==> src/rtl/pipe_stage_skid.sv <==
// pipe_stage_skid
// ---------------------------------------------------------------------------
// Parametrised pipeline-boundary register with a valid/ready handshake and a
// 2-entry skid buffer. The skid buffer lets in_ready be decoded purely from
// state flops, so no combinational path runs from out_ready back to in_ready.
// Entries leave in strict FIFO order. The skid entry is always younger than
// the main entry.
//
// Handshake: a transfer happens on a rising edge where valid & ready are both
// high on that side (in_valid & in_ready upstream, out_valid & out_ready
// downstream). valid must not depend on ready; ready is state-decoded only.
//
// Ports:
//   clk, rst_n              clock, asynchronous active-low reset
//   flush                   empty the stage this cycle (inserts a bubble)
//   in_valid/in_ready       upstream handshake
//   in_ctrl, in_data        upstream control field and payload
//   out_valid/out_ready     downstream handshake
//   out_ctrl, out_data      head entry (always from the main register)
//   occupancy               entries held, 0..2 (also the FSM state encoding)
//   stall_cycles            saturating count of out_valid & !out_ready cycles
// ---------------------------------------------------------------------------
module pipe_stage_skid #(
    parameter int DATA_W              = 101,
    parameter int CTRL_W              = 4,
    parameter bit CTRL_ZERO_ON_BUBBLE = 1'b1,
    parameter int CNT_W               = 16
) (
    input  logic              clk,
    input  logic              rst_n,
    input  logic              flush,
    input  logic              in_valid,
    output logic              in_ready,
    input  logic [CTRL_W-1:0] in_ctrl,
    input  logic [DATA_W-1:0] in_data,
    output logic              out_valid,
    input  logic              out_ready,
    output logic [CTRL_W-1:0] out_ctrl,
    output logic [DATA_W-1:0] out_data,
    output logic [1:0]        occupancy,
    output logic [CNT_W-1:0]  stall_cycles
);

    // Encoding equals the number of held entries, so occupancy is the state.
    typedef enum logic [1:0] {
        EMPTY = 2'd0,
        BUSY  = 2'd1,
        FULL  = 2'd2
    } state_t;

    state_t              state_q, state_d;
    logic [CTRL_W-1:0]   main_ctrl_q, main_ctrl_d;
    logic [DATA_W-1:0]   main_data_q, main_data_d;
    logic [CTRL_W-1:0]   skid_ctrl_q, skid_ctrl_d;
    logic [DATA_W-1:0]   skid_data_q, skid_data_d;
    logic [CNT_W-1:0]    stall_q, stall_d;

    logic in_xfer;
    logic out_xfer;

    assign in_ready  = (state_q != FULL);
    assign out_valid = (state_q != EMPTY);
    assign in_xfer   = in_valid & in_ready;
    assign out_xfer  = out_valid & out_ready;

    // State register and entry storage.
    always_ff @(posedge clk or negedge rst_n) begin
        if (!rst_n) begin
            state_q     <= EMPTY;
            main_ctrl_q <= '0;
            main_data_q <= '0;
            skid_ctrl_q <= '0;
            skid_data_q <= '0;
            stall_q     <= '0;
        end else begin
            state_q     <= state_d;
            main_ctrl_q <= main_ctrl_d;
            main_data_q <= main_data_d;
            skid_ctrl_q <= skid_ctrl_d;
            skid_data_q <= skid_data_d;
            stall_q     <= stall_d;
        end
    end

    // Next-state and register-load decisions.
    always_comb begin
        state_d     = state_q;
        main_ctrl_d = main_ctrl_q;
        main_data_d = main_data_q;
        skid_ctrl_d = skid_ctrl_q;
        skid_data_d = skid_data_q;

        if (flush) begin
            // Flush wins over everything. Only the control fields are cleared;
            // the payloads are dead once the stage is empty.
            state_d     = EMPTY;
            main_ctrl_d = '0;
            skid_ctrl_d = '0;
        end else begin
            case (state_q)
                EMPTY: begin
                    if (in_xfer) begin
                        main_ctrl_d = in_ctrl;
                        main_data_d = in_data;
                        state_d     = BUSY;
                    end
                end
                BUSY: begin
                    if (in_xfer && out_xfer) begin
                        main_ctrl_d = in_ctrl;
                        main_data_d = in_data;
                    end else if (in_xfer) begin
                        skid_ctrl_d = in_ctrl;
                        skid_data_d = in_data;
                        state_d     = FULL;
                    end else if (out_xfer) begin
                        state_d = EMPTY;
                    end
                end
                FULL: begin
                    // in_ready is low here, so only the drain path exists.
                    if (out_xfer) begin
                        main_ctrl_d = skid_ctrl_q;
                        main_data_d = skid_data_q;
                        state_d     = BUSY;
                    end
                end
                default: begin
                    state_d = EMPTY;
                end
            endcase
        end
    end

    // Stall counter saturates at all-ones; flush does not touch it.
    always_comb begin
        stall_d = stall_q;
        if (out_valid && !out_ready && (stall_q != {CNT_W{1'b1}})) begin
            stall_d = stall_q + CNT_W'(1);
        end
    end

    assign out_data     = main_data_q;
    assign out_ctrl     = (CTRL_ZERO_ON_BUBBLE && !out_valid) ? '0 : main_ctrl_q;
    assign occupancy    = state_q;
    assign stall_cycles = stall_q;

endmodule

==> config.mk <==
export PLATFORM = asap7
export DESIGN_NAME = pipe_stage_skid
export DESIGN_NICKNAME = d
export VERILOG_FILES = /design/src/rtl/pipe_stage_skid.sv
export SDC_FILE = /design/constraint.sdc
export NUM_CORES = 1
export LEC_CHECK = 0
export BUFFER_PORTS_ARGS = -buffer_cell BUFx4_ASAP7_75t_R
export CAP_MARGIN = 25
export CORE_AREA = 2.5 2.5 30.4 23.6
export CORNER = TC
export CTS_BUF_LIST = BUFx2_ASAP7_75t_R
export DETAILED_ROUTE_END_ITERATION = 10
export DIE_AREA = 0 0 32.9 26.1
export SYNTH_ARGS = -nofsm -noshare
export SYNTH_HDL_FRONTEND = slang
export SYNTH_SLANG_ARGS = --single-unit
==> constraint.sdc <==
# times in ps, capacitances in fF
create_clock -name clk -period 340 [get_ports clk]
set_clock_uncertainty 15 [all_clocks]
set_input_delay 68 -clock clk [delete_from_list [all_inputs] [get_ports clk]]
set_output_delay 68 -clock clk [all_outputs]
set_load 5 [all_outputs]
==> After elaboration in Yosys (flattened, before gate mapping) <==
Cells that the tools add are included.
{ "word_totals": {"ff_bits": 228, "latchBits": 0, "mem_bits_rw": 0, "mem_bits_ro": 0, "inputBits": 110, "out_inout_bits": 125, "elab_cells": 59, "mem_count": 0} }
{ "op_classes": {"n_addsub": 1, "n_mul": 0, "div": 0, "n_lt_le_gt_ge": 0, "eq_ne": 13, "n_shift": 0, "n_mux": 20, "bitwise": 4, "reduce_logical": 15} }
{ "ops": {"columns": ["op", "count"], "rows": [
  ["2-to-1 mux 101 bit", 3],
  ["case mux 101 bit (3 select lines)", 1],
  ["2-to-1 mux 4 bit", 8],
  ["adder 16 x 1 -> 16 bit (second input constant)", 1],
  ["!= test 16 bit (second input constant)", 1],
  ["2-to-1 mux 2 bit", 6],
  ["!= test 3 bit (second input constant)", 4],
  ["case mux 4 bit (3 select lines)", 1],
  ["AND reduction 4 bit", 3],
  ["!= test 2 bit (second input constant)", 5],
  ["case mux 2 bit (3 select lines)", 1],
  ["nonzero test 2 bit", 3],
  ["AND reduction 5 bit", 1],
  ["!= test 4 bit (second input constant)", 1],
  ["nonzero test 4 bit", 1],
  ["logical AND 1 bit", 3],
  ["AND reduction 3 bit", 1],
  ["nonzero test 3 bit", 1],
  ["bitwise AND 1 bit", 2],
  ["equality test 2 x 1 -> 1 bit (second input constant)", 1],
  ["equality test 2 bit (second input constant)", 1],
  ["logical NOT 2 bit", 1],
  ["inverter 1 bit", 2],
  ["logical NOT 1 bit", 1]
]} }

==> Depth between registers and ports, before layout <==
Gate-level depths: netlist of run 1.
{ "depth": {"word_depth": 7, "ltp_mapped": 8} }

==> Worst setup path before layout of run 1 <==
OpenSTA, ideal clock, no wires.
{ "synth_timing": {"path_kind": "register to register", "start": "register stall_q[0] (netlist: stall_cycles[0])", "end": "register stall_q[12] (netlist: stall_cycles[12])", "t_arrival_ps": 256.7, "slack_ps": 40.4, "path_stages_with_launch": 6, "path_buffers": 1, "synth_period_minus_slack_ps": 299.6, "path_cell_list": "DFFASRHQNx1 OR4x2 OR5x1 BUFx6f OR4x1 XNOR2x1"} }
{ "synth_between": {"elab_chain_cells": 2, "elab_cells_between_ends": 3, "cone_classes": "1 x add/sub; 1 x eq/ne; 1 x reduce/logical"} }
{ "synth_lines": {"columns": ["item", "line", "text"], "rows": [
  ["start: declaration", "56", "logic [CNT_W-1:0] stall_q, stall_d;"],
  ["start signal: assignment", "81", "stall_q <= stall_d;"],
  ["parallel branches: the longest is 2 deep, another holds adder 16 x 1 -> 16 bit", null, null]
]} }
Several ways; the timed one is not identified.
A chain may end at the register's enable or synchronous reset.

==> Final worst setup path of run 1 <==
{ "layout_timing": {"start": "register state_q[0] (netlist: occupancy[0])", "end": "output port out_ctrl[2]"} }
{ "layout_between": {"elab_chain_cells": 2} }
{ "layout_lines": {"columns": ["item", "line", "text"], "rows": [
  ["start: declaration", "51", "state_t state_q, state_d;"],
  ["start signal: assignment", "76", "state_q <= state_d;"],
  ["nonzero test 2 bit", "62", "assign out_valid = (state_q != EMPTY);"],
  ["2-to-1 mux 4 bit", "144", "assign out_ctrl = (CTRL_ZERO_ON_BUBBLE && !out_valid) ? '0 : main_ctrl_q;"],
  ["end: declaration", "38", "output logic [CTRL_W-1:0] out_ctrl,"]
]} }
No other way between the ends.

==> results of run 1 <==
final cells by class:
class                   instances  share of cell area, %
clock buffers                  62                   1.85
clock inverters                 9                  0.221
multi-input cells             696                   28.6
well taps                     193                   2.30
flip-flops and latches        228                   35.3
repair buffers                621                   23.5
tie cells                     228                   4.08
inverters                     227                   4.11
synth_stat cells, drive strengths merged:
master	instances
NAND2	106
DFFASRHQN	228
OAI21	2
BUF	96
AND3	107
AO21	103
TIEHI	1
AND2	2
OA21	210
NOR2	13
OAI22	4
AOI21	108
XNOR2	10
OA22	1
NOR3	4
OA211	2
OR5	2
OR4	6
OR3	8
AO22	4
OR2	4
INV	227
path summary, 6_finish.rpt:
check	cells after the start	to	startpoint	slack, ps
max	4	out_ctrl[2]	occupancy[0]	-4
min	4	skid_ctrl_q[1]	in_ctrl[1]	16
max reg2reg	9	skid_data_q[61]	occupancy[1]	-2
min reg2reg	1	stall_cycles[7]	stall_cycles[7]	49
max in group asynchronous	6	skid_data_q[63]	rst_n	188
min in group asynchronous	6	out_data[87]	rst_n	28
repair_timing:
item                       4_1_cts  5_1_grt
hold endpoints to repair       328      124
pin swaps                        3        7
setup endpoints to repair        9       78
hold buffers                   230       89
gates cloned                     4        3
setup buffers                   13       17
gates resized for setup         32       14
cells in the final DEF, fill, tap and decap left out, drive strengths merged, types with 6 or more instances in the layout:
master and n:
OA21 210, AO21 103, XNOR2 10, NAND2 106
NOR2 13, OR3 8, OR4 6, AND3 107
AOI21 108, INV 236, BUF 683, TIEHI 228
DFFASRHQN 228
cell families after synthesis:
family	count (synthesis)	synth area share (%)
simple gates	252	13.0
compound gates	434	25.9
buf+inv	323	10.0
xor+xnor	10	0.963
flops	228	50.1
other cells	1	0.0253
tightest hold or removal path: cells and delay by family:
family	cells	cell delay, ps
AOI/OAI and AO/OA	1	20
buffers and inverters	3	60
where the power goes:
group / leakage [nW] / internal (W) / switching [W]
clock: 4.72 / 0.000186 / 0.000305
combinational: 142 / 0.000519 / 0.000495
sequential: 43.2 / 0.000971 / 0.000123
total: 190 / 0.00168 / 0.000923
per-stage QoR:
| stage | hold slack, ps | setup WS (ps) |
|---|---|---|
| floorplan | 31.8 | 40.4 |
| global placement | 45.8 | 16.3 |
| detailed placement | 46.7 | 9.40 |
| CTS | 0.0295 | -17.1 |
| global route | 0.0231 | -29.5 |
| finish | 15.9 | -4.21 |
state kept, by name, indices dropped and copies added, names as in the netlist:
register      flops
skid_data_q     101
main_ctrl_q       4
skid_ctrl_q       4
out_data        101
stall_cycles     16
occupancy         2
routing by layer:
| layer | track usage, % | vias up | wire [um] |
|---|---|---|---|
| M7 | 0 | - | 0 |
| M6 | 0 | 0 | 0 |
| M1 | - | 5387 | - |
| M4 | 2.81 | 224 | 591 |
| M5 | 2.23 | 2 | 281 |
| M2 | 15.1 | 8065 | 1910 |
| M3 | 13.1 | 923 | 2400 |
==> impl_metrics.json, run 1 <==
{
  "max_cap_viol_count": 0,
  "synthTopCellsByArea": "DFFASRHQNx1, OA21x2, AOI21x1",
  "timing.final.ws_setup_ps": -4.21,
  "area_delta_synth_final_pct": 41.6,
  "startpoint_type": "register",
  "rsz0062_at_grt": "true",
  "cts_sinks": 228,
  "first_pass_iters": 4,
  "dp_cells": 1837,
  "max_freq_ghz": 2.91,
  "crit_slowest_cell": "DFFASRHQNx1",
  "relSlewSlack_pct": 34.0,
  "cts-root-buf": "BUFx2",
  "gp_congestion": 0.520,
  "hold_viol": 0,
  "crit_family": "flip-flops",
  "synthCells": 1248,
  "drive_gt1_share_pct": 45.4,
  "clkSlewWorstSetupHoldPaths_ps": 25,
  "final_core_utilization_pct": 42.3,
  "grt_pass1_wl_mm": 7.41,
  "p_leak_nw": 190,
  "insertion_delay_ps": 103,
  "drt_iter0_markers": 222,
  "max_slew.worst_pin.slew_ps": 211,
  "cp_slowest_stage_delay_ps": 66,
  "status": "complete, but fails checks",
  "hpwl_mm": 3.13,
  "ys.warnings.count": 1,
  "cp_cell_sequence": "BUFx3, AND2x4, NOR2x2, BUFx6f",
  "critPathBufInv": 2,
  "route.detailed.drc": 0,
  "cp-end-kind": "primary output",
  "worstPathArrival_ps": 261,
  "final_max_slew_viol_count": 0,
  "start_util_pct": 29.9,
  "row_count": 77,
  "synth_seq_area_share_pct": 50.1,
  "critPathMaxFanout": 6,
  "setup-tns-final_ps": -22.6,
  "syn_avg_cell_area_um2": 0.138,
  "vias": 14600,
  "grt_pass1_vias": 12900,
  "nets": 2156,
  "failed_checks": "setup timing",
  "routedWlPerCell_um": 2.29,
  "hp-class": "primary input to register",
  "die_x_um": 32.9,
  "seqCellArea_um2": 86.4,
  "syn_area_um2": 173,
  "total_power_w": 0.00260,
  "fin_crit_ps": 344,
  "grtUsageTotal_pct": 6.78,
  "stdcell_count": 2264,
  "place_area_um2": 210,
  "powerDensity_nw_per_um2": 10600,
  "io_pins": 235,
  "crit_type": "register to primary output",
  "antenna_cells": 0,
  "cts_tree": "done",
  "core_area_um2": 578,
  "die_area_um2": 859,
  "via_per_inst": 6.45,
  "synth.distinct_cells": 29,
  "cts_made_buffers": 44,
  "wirelength_mm": 5.18,
  "yosysTopAreaCellShare_pct": 50.1,
  "numPortBuffers": 234,
  "multi_input_area_um2": 69.9,
  "synth_top_cell_by_area": "DFFASRHQNx1",
  "fillers": 2752,
  "ant_nets": 0,
  "ys_ff_latch": 228,
  "clock_path_buffers": 3,
  "required_ps": 257,
  "irDropWorstVdd_v": 0.00239,
  "final-setup-viol-count": 9,
  "grt_max_degree": 101,
  "final_area_um2": 245,
  "period_share_pct": 101,
  "overflow": 0,
  "h-tree-depth": 2,
  "die_h_um": 26.1
}
Note: power is estimated with default switching activity, not from simulation.
==> run 2: changes to the inputs <==
--- a/config.mk
+++ b/config.mk
@@ -7,11 +7,14 @@
 export LEC_CHECK = 0
 export BUFFER_PORTS_ARGS = -buffer_cell BUFx4_ASAP7_75t_R
 export CAP_MARGIN = 25
+export CELL_PAD_IN_SITES_DETAIL_PLACEMENT = 1
+export CELL_PAD_IN_SITES_GLOBAL_PLACEMENT = 1
 export CORE_AREA = 2.5 2.5 30.4 23.6
 export CORNER = TC
 export CTS_BUF_LIST = BUFx2_ASAP7_75t_R
 export DETAILED_ROUTE_END_ITERATION = 10
 export DIE_AREA = 0 0 32.9 26.1
+export PLACE_DENSITY_LB_ADDON = 0.1
 export SYNTH_ARGS = -nofsm -noshare
 export SYNTH_HDL_FRONTEND = slang
 export SYNTH_SLANG_ARGS = --single-unit
==> impl_metrics.json, run 2 (same netlist as run 1, synthesis figures left out) <==
{
  "required_ps": 398,
  "ant_nets": 0,
  "die_area_um2": 859,
  "die_h_um": 26.1,
  "io_pins": 235,
  "reg2reg_depth": 7,
  "p_leak_nw": 190,
  "switching_share_pct": 35.4,
  "mostFrequentLayoutCells": "BUFx2, BUFx4, DFFASRHQNx1, TIEHIx1, INVx1",
  "max_cap_viol_count": 0,
  "whs_endpoint": "out_data[94]",
  "fin_crit_ps": 365,
  "relSlewSlack_pct": 28.6,
  "numPortBuffers": 234,
  "reg2reg_to": "main_ctrl_q[1]",
  "crit_slowest_cell": "DFFASRHQNx1",
  "worstPathArrival_ps": 424,
  "gp_congestion": 0.522,
  "antenna_cells": 0,
  "overflow": 0,
  "powerDensity_nw_per_um2": 10600,
  "grtUsageTotal_pct": 7.48,
  "fillers": 3780,
  "rsz0062_at_grt": "true",
  "insertion_delay_ps": 100,
  "clkSlewWorstSetupHoldPaths_ps": 28,
  "grt_max_degree": 72,
  "route.detailed.drc": 0,
  "via_per_inst": 6.38,
  "cts_made_buffers": 44,
  "hp-class": "primary input to register",
  "wirelength_mm": 5.68,
  "timing.final.ws_setup_ps": -25.3,
  "cp-end-kind": "register",
  "multi_input_area_um2": 69.6,
  "cts_sinks": 228,
  "startpoint_type": "register",
  "crit_type": "register to register",
  "failed_checks": "setup timing",
  "seqCellArea_um2": 86.4,
  "period_share_pct": 107,
  "final_max_slew_viol_count": 0,
  "cp_slowest_stage_delay_ps": 65,
  "r2r_setup_slack_ps": -25,
  "max_freq_ghz": 2.74,
  "critPathMaxFanout": 71,
  "hold_ws_ps": 17.2,
  "hpwl_mm": 3.49,
  "final-setup-viol-count": 33,
  "cts_tree": "done",
  "pwr-share-seq_pct": 42.5,
  "hold_viol": 0,
  "core_area_um2": 578,
  "clock_path_buffers": 3,
  "row_count": 77,
  "min_from": "in_data[94]",
  "nets": 2156,
  "p_int_w": 0.00166,
  "grt_pass1_wl_mm": 8.07,
  "grt_pass1_vias": 13600,
  "clkPwrFrac_pct": 18.8,
  "cp_cell_sequence": "BUFx3, BUFx6f, NAND2x2, OA22x2, BUFx12f, OR2x6, OAI22x1",
  "vias": 14400,
  "final_common_cell": "BUFx2",
  "area_delta_synth_final_pct": 41.2,
  "switchingPower_w": 0.000913,
  "r2r-start": "occupancy[1]",
  "drive_gt1_share_pct": 44.9,
  "irDropWorstVdd_v": 0.00217,
  "place_ws_ps": 22.9,
  "first_pass_iters": 4,
  "drt_iter0_markers": 262,
  "comb_power_share_pct": 38.6,
  "routedWlPerCell_um": 2.51,
  "die_x_um": 32.9,
  "status": "complete, but fails checks",
  "start_util_pct": 29.9,
  "cts-root-buf": "BUFx2",
  "min_path_cells": 5,
  "h-tree-depth": 2,
  "max_slew.worst_pin.slew_ps": 229
}
[run 2: cell types whose count changed in the layout (fill, tap and decap cells not counted), sizes merged]
cell  delta
INV      -6
BUF      +2
[run 2: power by group through the flow]
stage               sequential (W)  clock, W  combinational (W)
floorplan                  0.00110         0           0.000635
global placement           0.00112         0           0.000905
detailed placement         0.00112         0           0.000910
CTS                        0.00110  0.000501           0.000965
global route               0.00111  0.000536            0.00105
finish                     0.00110  0.000486           0.000996
[run 2: worst max-delay path by stage]
| stage | depth (start not counted) | from | end |
|---|---|---|---|
| 6_report | 7 | occupancy[1] | main_ctrl_q[1] |
| 5_1_grt | 4 | occupancy[0] | out_ctrl[0] |
| 4_1_cts | 4 | occupancy[1] | out_valid |
| 3_5_place_dp | 6 | occupancy[1] | out_data[88] |
| 3_3_place_gp | 5 | out_ready | stall_cycles[13] |
| 2_1_floorplan | 5 | stall_cycles[0] | stall_cycles[12] |
[run 2: cell type report]
class	instances	area share, %
sequential	228	35.4
tap	193	2.31
clock inverter	3	0.0717
multi-input combinational	696	28.5
inverter	227	4.12
tie	228	4.09
timing repair buffer	621	23.5
clock buffer	64	1.91
[run 2: repair_timing]
action                                  4_1_cts  5_1_grt
gates resized for setup                      39       23
endpoints found under the setup margin        8      197
cloned                                        1        7
setup buffers                                 9       17
hold buffers                                221       90
endpoints found under the hold margin       257      110
pin swaps                                     4        6
[run 2: per-stage QoR]
step	cell area (um2)	util [%]	instances	total power [W]	TNS, ps
2_1_floorplan	183	-	1475	0.00174	0
3_3_place_gp	210	36.4	1850	0.00203	0
3_5_place_dp	210	36.4	1850	0.00204	0
4_1_cts	234	40.4	2147	0.00257	-235
5_1_grt	244	42.2	2260	0.00269	-763
6_report	244	42.2	2260	0.00258	-288
[run 2: layer usage]
layer / routed length, um / global-route usage, % / up-vias
M6: 0 / 0 / 0
M2: 2230 / 16.3 / 8198
M7: 0 / 0 / -
M3: 2690 / 15.0 / 593
M5: 347 / 2.73 / 0
M1: - / - / 5384
M4: 410 / 2.57 / 250
[run 2: worst max-delay path: cells and delay by family (launching register included)]
| kind | cells | cell delay, ps |
|---|---|---|
| AOI/OAI and AO/OA | 2 | 52 |
| DFF | 1 | 65 |
| buffers and inverters | 3 | 71 |
| and+or+nand+nor | 2 | 74 |
==> run 3: changes to the inputs <==
--- a/config.mk
+++ b/config.mk
@@ -14,7 +14,7 @@
 export CTS_BUF_LIST = BUFx2_ASAP7_75t_R
 export DETAILED_ROUTE_END_ITERATION = 10
 export DIE_AREA = 0 0 32.9 26.1
-export PLACE_DENSITY_LB_ADDON = 0.1
+export PLACE_DENSITY = 0.58
 export SYNTH_ARGS = -nofsm -noshare
 export SYNTH_HDL_FRONTEND = slang
 export SYNTH_SLANG_ARGS = --single-unit
==> constraint.sdc (replaced) <==
# times in ps, capacitances in fF
create_clock -name clk -period 460 [get_ports clk]
set_clock_uncertainty 15 [all_clocks]
set_input_delay 92 -clock clk [delete_from_list [all_inputs] [get_ports clk]]
set_output_delay 92 -clock clk [all_outputs]
set_load 5 [all_outputs]
==> impl_metrics.json, run 3 (same netlist as run 1, synthesis figures left out) <==
{
  "status": "complete, but fails checks",
  "failed_checks": "slew limit, setup timing",
  "relSlewSlack_pct": -31.5,
  "cts_tree": "done",
  "grt_pass1_vias": 12900,
  "die_area_um2": 859,
  "area_delta_synth_final_pct": 29.1,
  "die_h_um": 26.1,
  "clkSlewWorstSetupHoldPaths_ps": 26,
  "cts_made_buffers": 43,
  "max_slew.worst_pin.slew_ps": 421,
  "crit_family": "simple AND/OR/NAND/NOR gates",
  "worstPathArrival_ps": 531,
  "top_layer": "M5",
  "cp_slowest_stage_delay_ps": 88,
  "io_pins": 235,
  "switchingPower_w": 0.000663,
  "cp-end-kind": "register",
  "routedWlPerCell_um": 2.52,
  "total_power_w": 0.00185,
  "critPathBufInv": 1,
  "fin_crit_ps": 469,
  "route.detailed.drc": 0,
  "hp-class": "primary input to register",
  "stdcell_count": 2037,
  "switching_share_pct": 35.8,
  "gp_congestion": 0.531,
  "hold_viol": 0,
  "first_pass_iters": 4,
  "mostFrequentLayoutCells": "BUFx4, DFFASRHQNx1, TIEHIx1",
  "cts_sinks": 228,
  "m4_length_um": 429,
  "final_max_slew_viol_count": 64,
  "whs_endpoint": "skid_data_q[40]",
  "startpoint_type": "register",
  "nets": 1928,
  "start_util_pct": 29.9,
  "reg2reg_to": "skid_data_q[79]",
  "r2r-start": "occupancy[1]",
  "r2r_setup_slack_ps": -9,
  "h-tree-depth": 2,
  "ant_nets": 0,
  "cts_resized": 0,
  "rsz0062_at_grt": "false",
  "antenna_cells": 0,
  "core_area_um2": 578,
  "grt_pass1_wl_mm": 7.57,
  "critPathMaxFanout": 94,
  "grt_max_degree": 107,
  "wirelength_mm": 5.13,
  "final_core_utilization_pct": 38.6,
  "cp_cell_sequence": "NAND2x1, OR4x1, BUFx24, NAND2x1, OA21x2",
  "row_count": 77,
  "powerDensity_nw_per_um2": 8310,
  "dp_cells": 1829,
  "period_share_pct": 102,
  "m2_length_mm": 2.00,
  "p_leak_nw": 159,
  "vias": 13400,
  "place_ws_ps": 108,
  "insertion_delay_ps": 103,
  "cts-root-buf": "BUFx2",
  "max_cap_viol_count": 0,
  "grtUsageTotal_pct": 7.00,
  "numPortBuffers": 234,
  "cpMostUsedCell": "NAND2x1",
  "overflow": 0,
  "final-setup-viol-count": 10,
  "max_freq_ghz": 2.13,
  "via_per_inst": 6.57,
  "min_path_cells": 3,
  "die_x_um": 32.9,
  "setup-tns-final_ps": -64.2,
  "timing.final.ws_setup_ps": -9.34,
  "fillers": 3595,
  "hpwl_mm": 3.31,
  "required_ps": 522,
  "drive_gt1_share_pct": 37.6,
  "crit_slowest_cell": "DFFASRHQNx1",
  "min_from": "in_data[40]",
  "startpoint": "occupancy[1]",
  "comb_power_share_pct": 36.2,
  "clkPwrFrac_pct": 19.7,
  "clock_path_buffers": 3,
  "pwr-share-seq_pct": 44.1,
  "p_int_w": 0.00119,
  "reg2reg_depth": 5,
  "crit_type": "register to register",
  "final_common_cell": "BUFx4",
  "wl_m3_mm": 2.35,
  "irDropWorstVdd_v": 0.00170,
  "drt_iter0_markers": 202
}
## run 3: worst max-delay path by stage
stage	to	slack [ps]	cells past startpoint
floorplan	stall_cycles[12]	142	6
global placement	out_data[73]	110	6
detailed placement	stall_cycles[12]	108	5
CTS	occupancy[0]	27	3
global route	in_ready	8	3
finish	skid_data_q[79]	-9	5
## run 3: per-layer routing
layer | vias to the layer above | global-route usage [%]
M7 | - | 0
M1 | 4933 | -
M6 | 0 | 0
M4 | 244 | 2.61
M2 | 7603 | 15.3
M5 | 0 | 2.90
M3 | 613 | 13.5
## run 3: worst min-delay path, stage by stage
cell,delay (ps)
BUFx2,15
BUFx4,24
OA21x2,23
## run 3: repair_timing
| item | in CTS | in global routing |
|---|---|---|
| setup buffers | 0 | 0 |
| setup endpoints to repair | 0 | 0 |
| hold buffers | 109 | 28 |
| endpoints found under the hold margin | 172 | 28 |
## run 3: layout make-up
class	instances	area [um2]	share of cell area, %
flip-flops and latches	228	86.4	38.8
multi-input cells	696	68.9	30.9
repair buffers	394	37.0	16.6
tie cells	228	9.97	4.47
inverters	227	9.96	4.47
well taps	193	5.63	2.52
clock buffers	64	4.67	2.09
clock inverters	7	0.408	0.183
## run 3: through the flow
stage          hold WS (ps)  instance area [um2]
2_1_floorplan          42.4                  183
3_3_place_gp           46.9                  208
3_5_place_dp           48.0                  208
4_1_cts                6.05                  221
5_1_grt              0.0293                  223
6_report               18.7                  223
## run 3: power by group through the flow
stage	combinational [W]	clock, W	sequential (W)
after floorplan	0.000469	0	0.000815
after global placement	0.000654	0	0.000833
after detailed placement	0.000658	0	0.000835
after CTS	0.000676	0.000375	0.000819
after global routing	0.000705	0.000401	0.000827
final	0.000670	0.000365	0.000818
